<file path="config.mk">
export PLATFORM = asap7
export DESIGN_NAME = decode_pipe
export DESIGN_NICKNAME = d
export VERILOG_FILES = /design/src/rtl/decode_pipe_pkg.sv /design/src/rtl/decode_fwd_mux.sv /design/src/rtl/decode_pipe.sv
export SDC_FILE = /design/constraint.sdc
export NUM_CORES = 1
export LEC_CHECK = 0
export CORE_MARGIN = 1
export CORE_UTILIZATION = 32
export CORNER = TC
export CTS_CLUSTER_DIAMETER = 30
export DETAILED_ROUTE_END_ITERATION = 10
export DONT_BUFFER_PORTS = 1
export PLACE_DENSITY = 0.46
export SKIP_CTS_REPAIR_TIMING = 1
export SLEW_MARGIN = 40
export SYNTH_ARGS = -nofsm -noshare
export SYNTH_HDL_FRONTEND = slang
export SYNTH_SLANG_ARGS = --single-unit
</file>
<file path="constraint.sdc">
# times in ps, capacitances in fF
create_clock -name clk -period 670 [get_ports clk]
set_clock_uncertainty 5 [all_clocks]
set_input_delay 134 -clock clk [delete_from_list [all_inputs] [get_ports clk]]
set_output_delay 134 -clock clk [all_outputs]
set_load 10 [all_outputs]
</file>
<file path="src/rtl/decode_pipe_pkg.sv">
// Shared opcode header for the decode stage: class, opcode and condition codes
// plus the jump-condition helper.
package decode_pipe_pkg;

  localparam logic [1:0] CLS_JMP = 2'b01;
  localparam logic [1:0] CLS_MEM = 2'b10;
  localparam logic [1:0] CLS_ALU = 2'b11;

  // Class 11 opcodes occupy instr[15:9]; ALU ops use dest[8:6] src[5:3] src[2:0],
  // shifts work in place on [8:6] with a signed immediate in [5:0].
  localparam logic [6:0] OP_NOP  = 7'b1100000;
  localparam logic [6:0] OP_HALT = 7'b1100001;
  localparam logic [6:0] OP_ADD  = 7'b1100010;
  localparam logic [6:0] OP_SUB  = 7'b1100011;
  localparam logic [6:0] OP_AND  = 7'b1100100;
  localparam logic [6:0] OP_OR   = 7'b1100101;
  localparam logic [6:0] OP_XOR  = 7'b1100110;
  localparam logic [6:0] OP_SHL  = 7'b1100111;
  localparam logic [6:0] OP_SHR  = 7'b1101000;

  // Class 01 opcodes occupy instr[15:12], condition in [11:9], register in [8:6]
  // (JMPRcond target in [5:3]), offset in [5:0].
  localparam logic [3:0] OP_JMP   = 4'b0100;
  localparam logic [3:0] OP_JMPR  = 4'b0101;
  localparam logic [3:0] OP_JMPC  = 4'b0110;
  localparam logic [3:0] OP_JMPRC = 4'b0111;

  // Class 10 opcodes occupy instr[15:11]; LOADC uses dest[10:8] and imm[7:0].
  localparam logic [4:0] OP_STORE = 5'b10000;
  localparam logic [4:0] OP_LOAD  = 5'b10001;
  localparam logic [4:0] OP_LOADC = 5'b10010;

  typedef enum logic [2:0] {
    CC_N  = 3'd0,
    CC_NN = 3'd1,
    CC_Z  = 3'd2,
    CC_NZ = 3'd3
  } cond_t;

  // Unknown condition codes never take the jump.
  function automatic logic cond_true(input logic [2:0] cc, input logic neg, input logic zero);
    case (cond_t'(cc))
      CC_N:    return neg;
      CC_NN:   return !neg;
      CC_Z:    return zero;
      CC_NZ:   return !zero;
      default: return 1'b0;
    endcase
  endfunction

endpackage

</file>
<file path="src/rtl/decode_fwd_mux.sv">
// Priority forward mux: the lowest-index valid source writing addr wins,
// otherwise the register-file value passes through.
module decode_fwd_mux #(
  parameter int D_SIZE = 32,
  parameter int N_FWD  = 2
) (
  input  logic [2:0]              addr,
  input  logic [D_SIZE-1:0]       rs_data,
  input  logic [N_FWD-1:0]        fwd_valid,
  input  logic [3*N_FWD-1:0]      fwd_dest,
  input  logic [D_SIZE*N_FWD-1:0] fwd_data,
  input  logic [N_FWD-1:0]        fwd_is_load,
  output logic [D_SIZE-1:0]       data,
  output logic                    load_hit
);

  always_comb begin
    data     = rs_data;
    load_hit = 1'b0;
    // Walk oldest to youngest so the youngest match is the last write.
    for (int i = N_FWD - 1; i >= 0; i--) begin
      if (fwd_valid[i] && (fwd_dest[3*i +: 3] == addr)) begin
        data     = fwd_data[D_SIZE*i +: D_SIZE];
        load_hit = fwd_is_load[i];
      end
    end
  end

endmodule

</file>
<file path="src/rtl/decode_pipe.sv">
// Decode / operand-read stage: decodes 16-bit instructions, resolves operands
// through the forwarding network and registers the result for execute.
module decode_pipe
  import decode_pipe_pkg::*;
#(
  parameter int D_SIZE = 32,
  parameter int A_SIZE = 10,
  parameter int N_FWD  = 2
) (
  input  logic                    clk,
  input  logic                    rst,
  input  logic                    flush,
  input  logic [15:0]             in_instr,
  input  logic                    in_valid,
  output logic                    in_ready,
  output logic [2:0]              rs_addr1,
  output logic [2:0]              rs_addr2,
  input  logic [D_SIZE-1:0]       rs_data1,
  input  logic [D_SIZE-1:0]       rs_data2,
  input  logic [N_FWD-1:0]        fwd_valid,
  input  logic [3*N_FWD-1:0]      fwd_dest,
  input  logic [D_SIZE*N_FWD-1:0] fwd_data,
  input  logic [N_FWD-1:0]        fwd_is_load,
  output logic                    out_valid,
  input  logic                    out_ready,
  output logic                    alu_en,
  output logic                    mem_re,
  output logic                    mem_we,
  output logic                    loadc_en,
  output logic                    reg_we_en,
  output logic                    jmp_sel,
  output logic                    jmpr_sel,
  output logic [6:0]              alu_cmd,
  output logic [2:0]              dest_reg,
  output logic [D_SIZE-1:0]       op1,
  output logic [D_SIZE-1:0]       op2,
  output logic [A_SIZE-1:0]       jmp_offset,
  output logic                    halted
);

  // state  | meaning
  // RUN    | accepting instructions from fetch
  // HALTED | HALT issued; fetch blocked until rst, output register still drains
  typedef enum logic {RUN = 1'b0, HALTED = 1'b1} state_t;
  state_t state;

  logic d_alu, d_re, d_we, d_lc, d_rw, d_halt;
  logic j_u, jr_u, j_c, jr_c;
  logic use1, use2, imm2, lc_op;
  logic [6:0] d_cmd;
  logic [2:0] d_dest, addr1, addr2;
  logic [D_SIZE-1:0] res1, res2, op1_d, op2_d;
  logic hit1, hit2, hazard, cond_ok, load;

  always_comb begin
    d_alu = 1'b0; d_re = 1'b0; d_we = 1'b0; d_lc = 1'b0; d_rw = 1'b0; d_halt = 1'b0;
    j_u = 1'b0; jr_u = 1'b0; j_c = 1'b0; jr_c = 1'b0;
    use1 = 1'b0; use2 = 1'b0; imm2 = 1'b0; lc_op = 1'b0;
    d_cmd = in_instr[15:9]; d_dest = '0; addr1 = '0; addr2 = '0;
    case (in_instr[15:14])
      CLS_ALU: begin
        case (in_instr[15:9])
          OP_ADD, OP_SUB, OP_AND, OP_OR, OP_XOR: begin
            d_alu = 1'b1; d_rw = 1'b1; d_dest = in_instr[8:6];
            use1 = 1'b1; addr1 = in_instr[5:3];
            use2 = 1'b1; addr2 = in_instr[2:0];
          end
          OP_SHL, OP_SHR: begin
            d_alu = 1'b1; d_rw = 1'b1; d_dest = in_instr[8:6];
            use1 = 1'b1; addr1 = in_instr[8:6]; imm2 = 1'b1;
          end
          OP_NOP:  ;
          OP_HALT: d_halt = 1'b1;
          default: d_cmd = OP_NOP;
        endcase
      end
      CLS_JMP: begin
        case (in_instr[15:12])
          OP_JMP:   j_u = 1'b1;
          OP_JMPR:  begin jr_u = 1'b1; use1 = 1'b1; addr1 = in_instr[8:6]; end
          OP_JMPC:  begin j_c = 1'b1; use1 = 1'b1; addr1 = in_instr[8:6]; end
          OP_JMPRC: begin
            jr_c = 1'b1; use1 = 1'b1; addr1 = in_instr[8:6];
            use2 = 1'b1; addr2 = in_instr[5:3];
          end
          default: d_cmd = OP_NOP;
        endcase
      end
      CLS_MEM: begin
        case (in_instr[15:11])
          OP_STORE: begin
            d_we = 1'b1; use1 = 1'b1; addr1 = in_instr[5:3];
            use2 = 1'b1; addr2 = in_instr[2:0];
          end
          OP_LOAD: begin
            d_re = 1'b1; d_rw = 1'b1; d_dest = in_instr[8:6];
            use1 = 1'b1; addr1 = in_instr[5:3];
          end
          OP_LOADC: begin
            d_lc = 1'b1; d_rw = 1'b1; d_dest = in_instr[10:8];
            use1 = 1'b1; addr1 = in_instr[10:8]; lc_op = 1'b1;
          end
          default: d_cmd = OP_NOP;
        endcase
      end
      default: d_cmd = OP_NOP;
    endcase
  end

  decode_fwd_mux #(.D_SIZE(D_SIZE), .N_FWD(N_FWD)) u_fwd1 (
    .addr(addr1), .rs_data(rs_data1), .fwd_valid(fwd_valid), .fwd_dest(fwd_dest),
    .fwd_data(fwd_data), .fwd_is_load(fwd_is_load), .data(res1), .load_hit(hit1)
  );

  decode_fwd_mux #(.D_SIZE(D_SIZE), .N_FWD(N_FWD)) u_fwd2 (
    .addr(addr2), .rs_data(rs_data2), .fwd_valid(fwd_valid), .fwd_dest(fwd_dest),
    .fwd_data(fwd_data), .fwd_is_load(fwd_is_load), .data(res2), .load_hit(hit2)
  );

  assign rs_addr1 = addr1;
  assign rs_addr2 = addr2;

  // LOADC keeps the upper bits of its destination and replaces the low byte.
  assign op1_d   = !use1 ? '0 : lc_op ? {res1[D_SIZE-1:8], in_instr[7:0]} : res1;
  assign op2_d   = imm2 ? {{(D_SIZE-6){in_instr[5]}}, in_instr[5:0]} : use2 ? res2 : '0;
  assign cond_ok = cond_true(in_instr[11:9], op1_d[D_SIZE-1], op1_d == '0);
  assign hazard  = (use1 && hit1) || (use2 && hit2);

  assign in_ready = (state == RUN) && !hazard && (!out_valid || out_ready);
  assign load     = in_valid && in_ready;
  assign halted   = (state == HALTED);

  always_ff @(posedge clk) begin
    if (rst) begin
      state <= RUN;
      out_valid <= 1'b0;
      alu_en <= 1'b0; mem_re <= 1'b0; mem_we <= 1'b0; loadc_en <= 1'b0;
      reg_we_en <= 1'b0; jmp_sel <= 1'b0; jmpr_sel <= 1'b0;
      alu_cmd <= '0; dest_reg <= '0; op1 <= '0; op2 <= '0; jmp_offset <= '0;
    end else if (flush) begin
      out_valid <= 1'b0;
    end else if (load) begin
      out_valid  <= 1'b1;
      alu_en     <= d_alu;
      mem_re     <= d_re;
      mem_we     <= d_we;
      loadc_en   <= d_lc;
      reg_we_en  <= d_rw;
      jmp_sel    <= j_u || (j_c && cond_ok);
      jmpr_sel   <= jr_u || (jr_c && cond_ok);
      alu_cmd    <= d_cmd;
      dest_reg   <= d_dest;
      op1        <= op1_d;
      op2        <= op2_d;
      jmp_offset <= {{(A_SIZE-6){in_instr[5]}}, in_instr[5:0]};
      if (d_halt) state <= HALTED;
    end else if (out_ready) begin
      out_valid <= 1'b0;
    end
  end

endmodule

</file>
==> impl_metrics.yaml <==
critical_path:
  cp-end-kind: "output port"
  worstSetupPathType: "primary input to output port"
  reg2reg_depth: 8
  critPathRequiredTime_ps: 531
  critPathMaxFanout: 20
  arrival_ps: 512
  startpoint_type: "primary input"
  r2r_slack_ps: 352
floorplan:
  dieArea_um2: 377
  pin_count: 259
  rows: 64
  core_area_um2: 300
  die_y_um: 19.4
  fp.dieW_um: 19.4
  start_util_pct: 32.3
finish:
  n_antenna_cell: 0
  regArea_um2: 26.0
  area_delta_synth_final_pct: 2.24
  fill_cells: 1447
  finalNonFillerCells: 923
  multi_input_area_um2: 59.8
  drive_gt1_share_pct: 51.8
  fin_nets: 949
  reg_top3: "op1: 32 flops, op2: 32 flops, alu_cmd: 7 flops"
cts:
  cts-root-buf: "BUFx4"
  clk_path_buf_depth: 2
  cts_tree: "built"
  clk_latency_ps: 67
  clk_pin_slew_ps: 29
  cts_made_buffers: 9
  clock_sinks: 89
  cts-htree-levels: 3
synth:
  yosys_warnings: 1
  synth_top_area_cell: "DFFHQNx1"
  ys_seq_elements: 89
  yosys-top-cells-area: "DFFHQNx1 (27%), OA211x2 (11%), OA21x2 (8.7%)"
  syn_nets: 989
  syn-instance-count: 830
  yosysUniqueCellTypes: 41
  avgSynthCellArea_um2: 0.117
  yosysSeqAreaShare_pct: 26.7
  netlist.area_leader.share_pct: 26.7
  synth_area_um2: 97.2
pwr:
  p_clk_share_pct: 23.1
  p_sw_uw: 158
  comb_power_share_pct: 36.5
  power_density_nw_per_um2: 4320
  intPower_uw: 271
  p_seq_share_pct: 40.4
  total_power_uw: 429
  peakVddDrop_uv: 853
  switching_share_pct: 36.8
  p_leak_uw: 0.0907
drt:
  drt_first_pass_iters: 5
  drt_first_iter_violations: 149
  vias_per_cell: 8.62
  detail-route-antenna-nets: 0
  wire_per_inst_um: 3.52
  drc: 0
  vias: 7954
  finalWirelength_um: 3250
min_path:
  holdPathStages: 1
  hold_class: "primary input to flop"
timing:
  max_slew_margin_pct: 48.9
  worst_slew_pin_slew_ps: 164
  drv_slew: 0
  finalSetupViolCount: 0
  period_minus_slack_ps: 651
  max_freq_mhz: 1540
  rsz0062_at_grt: "no"
  report.final.hold_viol_count: 0
  fin_crit_sh_pct: 97.2
  fin_hold_ws_ps: 50.2
  tns_ps: 0
global_routing:
  grt_pass1_vias: 7222
  grt_pass1_wl_um: 4640
  grt_overflow_total: 0
  gr-usage-m2_pct: 21.6
  grt_busiest_layer: "M2"
  grt_use_m4_pct: 6.13
  grt_use_m3_pct: 17.5
  grt_max_degree: 58
  grt_usage_pct: 10.1
place:
  io_buffers: 0
  place_congestion: 0.563
  dpl.hpwl_um: 2490
  place_inst: 905
flow_run:
  drv_cap: 0
status:
  status: "finished, final reports clean"
==> cells by family after synthesis <==
logic type	Yosys count	share of synthesized area, %
flops	89	26.7
simple gates	255	24.1
buf+inv	189	12.0
compound gates	288	35.7
xor+xnor	9	1.49
==> Yosys cell counts, drive strengths merged <==
| cell type | n |
|---|---|
| INV | 109 |
| DFFHQN | 89 |
| OA211 | 88 |
| AND2 | 85 |
| OA21 | 83 |
| BUF | 80 |
| OR2 | 66 |
| OR3 | 42 |
| AO32 | 36 |
| AO21 | 31 |
| AND3 | 16 |
| NAND2 | 14 |
| OR4 | 14 |
| AO221 | 12 |
| OA221 | 12 |
| AND4 | 9 |
| XNOR2 | 9 |
| AOI21 | 5 |
| AO22 | 4 |
| AOI221 | 4 |
| AO31 | 3 |
| OA31 | 3 |
| OR5 | 3 |
| AO211 | 2 |
| AOI211 | 2 |
| NAND3 | 2 |
| NOR2 | 2 |
| AND5 | 1 |
| AOI22 | 1 |
| NOR3 | 1 |
| OA22 | 1 |
| OAI21 | 1 |
==> layer usage <==
layer | routed length, um | part of all wire, %
M6 | 0 | 0
M2 | 1160 | 36
M4 | 499 | 15
M3 | 1320 | 41
M7 | 0 | 0
M5 | 261 | 8.0
==> metrics by stage <==
step	instance area, um^2	utilization, %	setup WS [ps]
6_report	99.4	33.1	19.0
5_1_grt	99.4	33.1	2.90
4_1_cts	98.9	32.9	18.9
3_5_place_dp	97.2	32.3	7.48
3_3_place_gp	97.2	32.3	11.4
2_1_floorplan	97.7	-	0.00278
==> final timing paths <==
kind / from / endpoint
setup / recovery: in_instr[10] / in_ready
hold / removal: rst / out_valid
setup reg to reg: out_valid / op2[13]
hold reg to reg: alu_cmd[5] / alu_cmd[5]
==> cell usage in the layout, fill, tap and decap left out, types with 9 or more instances in the layout <==
master      n
OR4x1      14
AND2x2     85
BUFx3      20
OA21x2     83
AND4x1      9
XNOR2x2     9
BUFx4       9
INVx1     104
DFFHQNx1   89
AO32x1     34
OR2x2      65
AND3x1     16
OA211x2    88
NAND2x1    13
OA221x2    12
AO21x1     31
AO221x1    11
OR3x1      42
==> final cells by class <==
| type | instances | share of cell area (%) |
|---|---|---|
| timing repair buffer | 29 | 3.35 |
| multi-input combinational | 552 | 60.2 |
| tap | 128 | 3.76 |
| clock buffer | 12 | 1.41 |
| sequential | 89 | 26.1 |
| clock inverter | 4 | 0.293 |
| inverter | 109 | 4.90 |
==> critical path: stages <==
cell and delay, ps:
OR2x6 28, OR3x1 52, AO21x1 36, AND4x1 21
OA22x2 32, NAND2x2 51, BUFx6f 41, AO32x1 32
AOI221x1 35, BUFx3 43
==> power by group through the flow <==
stage               sequential, uW  clock (uW)  combinational, uW
finish                         173        99.0                157
CTS                            173         101                157
global placement               180           0                156
global route                   174         105                162
detailed placement             180           0                156
floorplan                      180           0                148
Power figures use the tool's default switching activity.
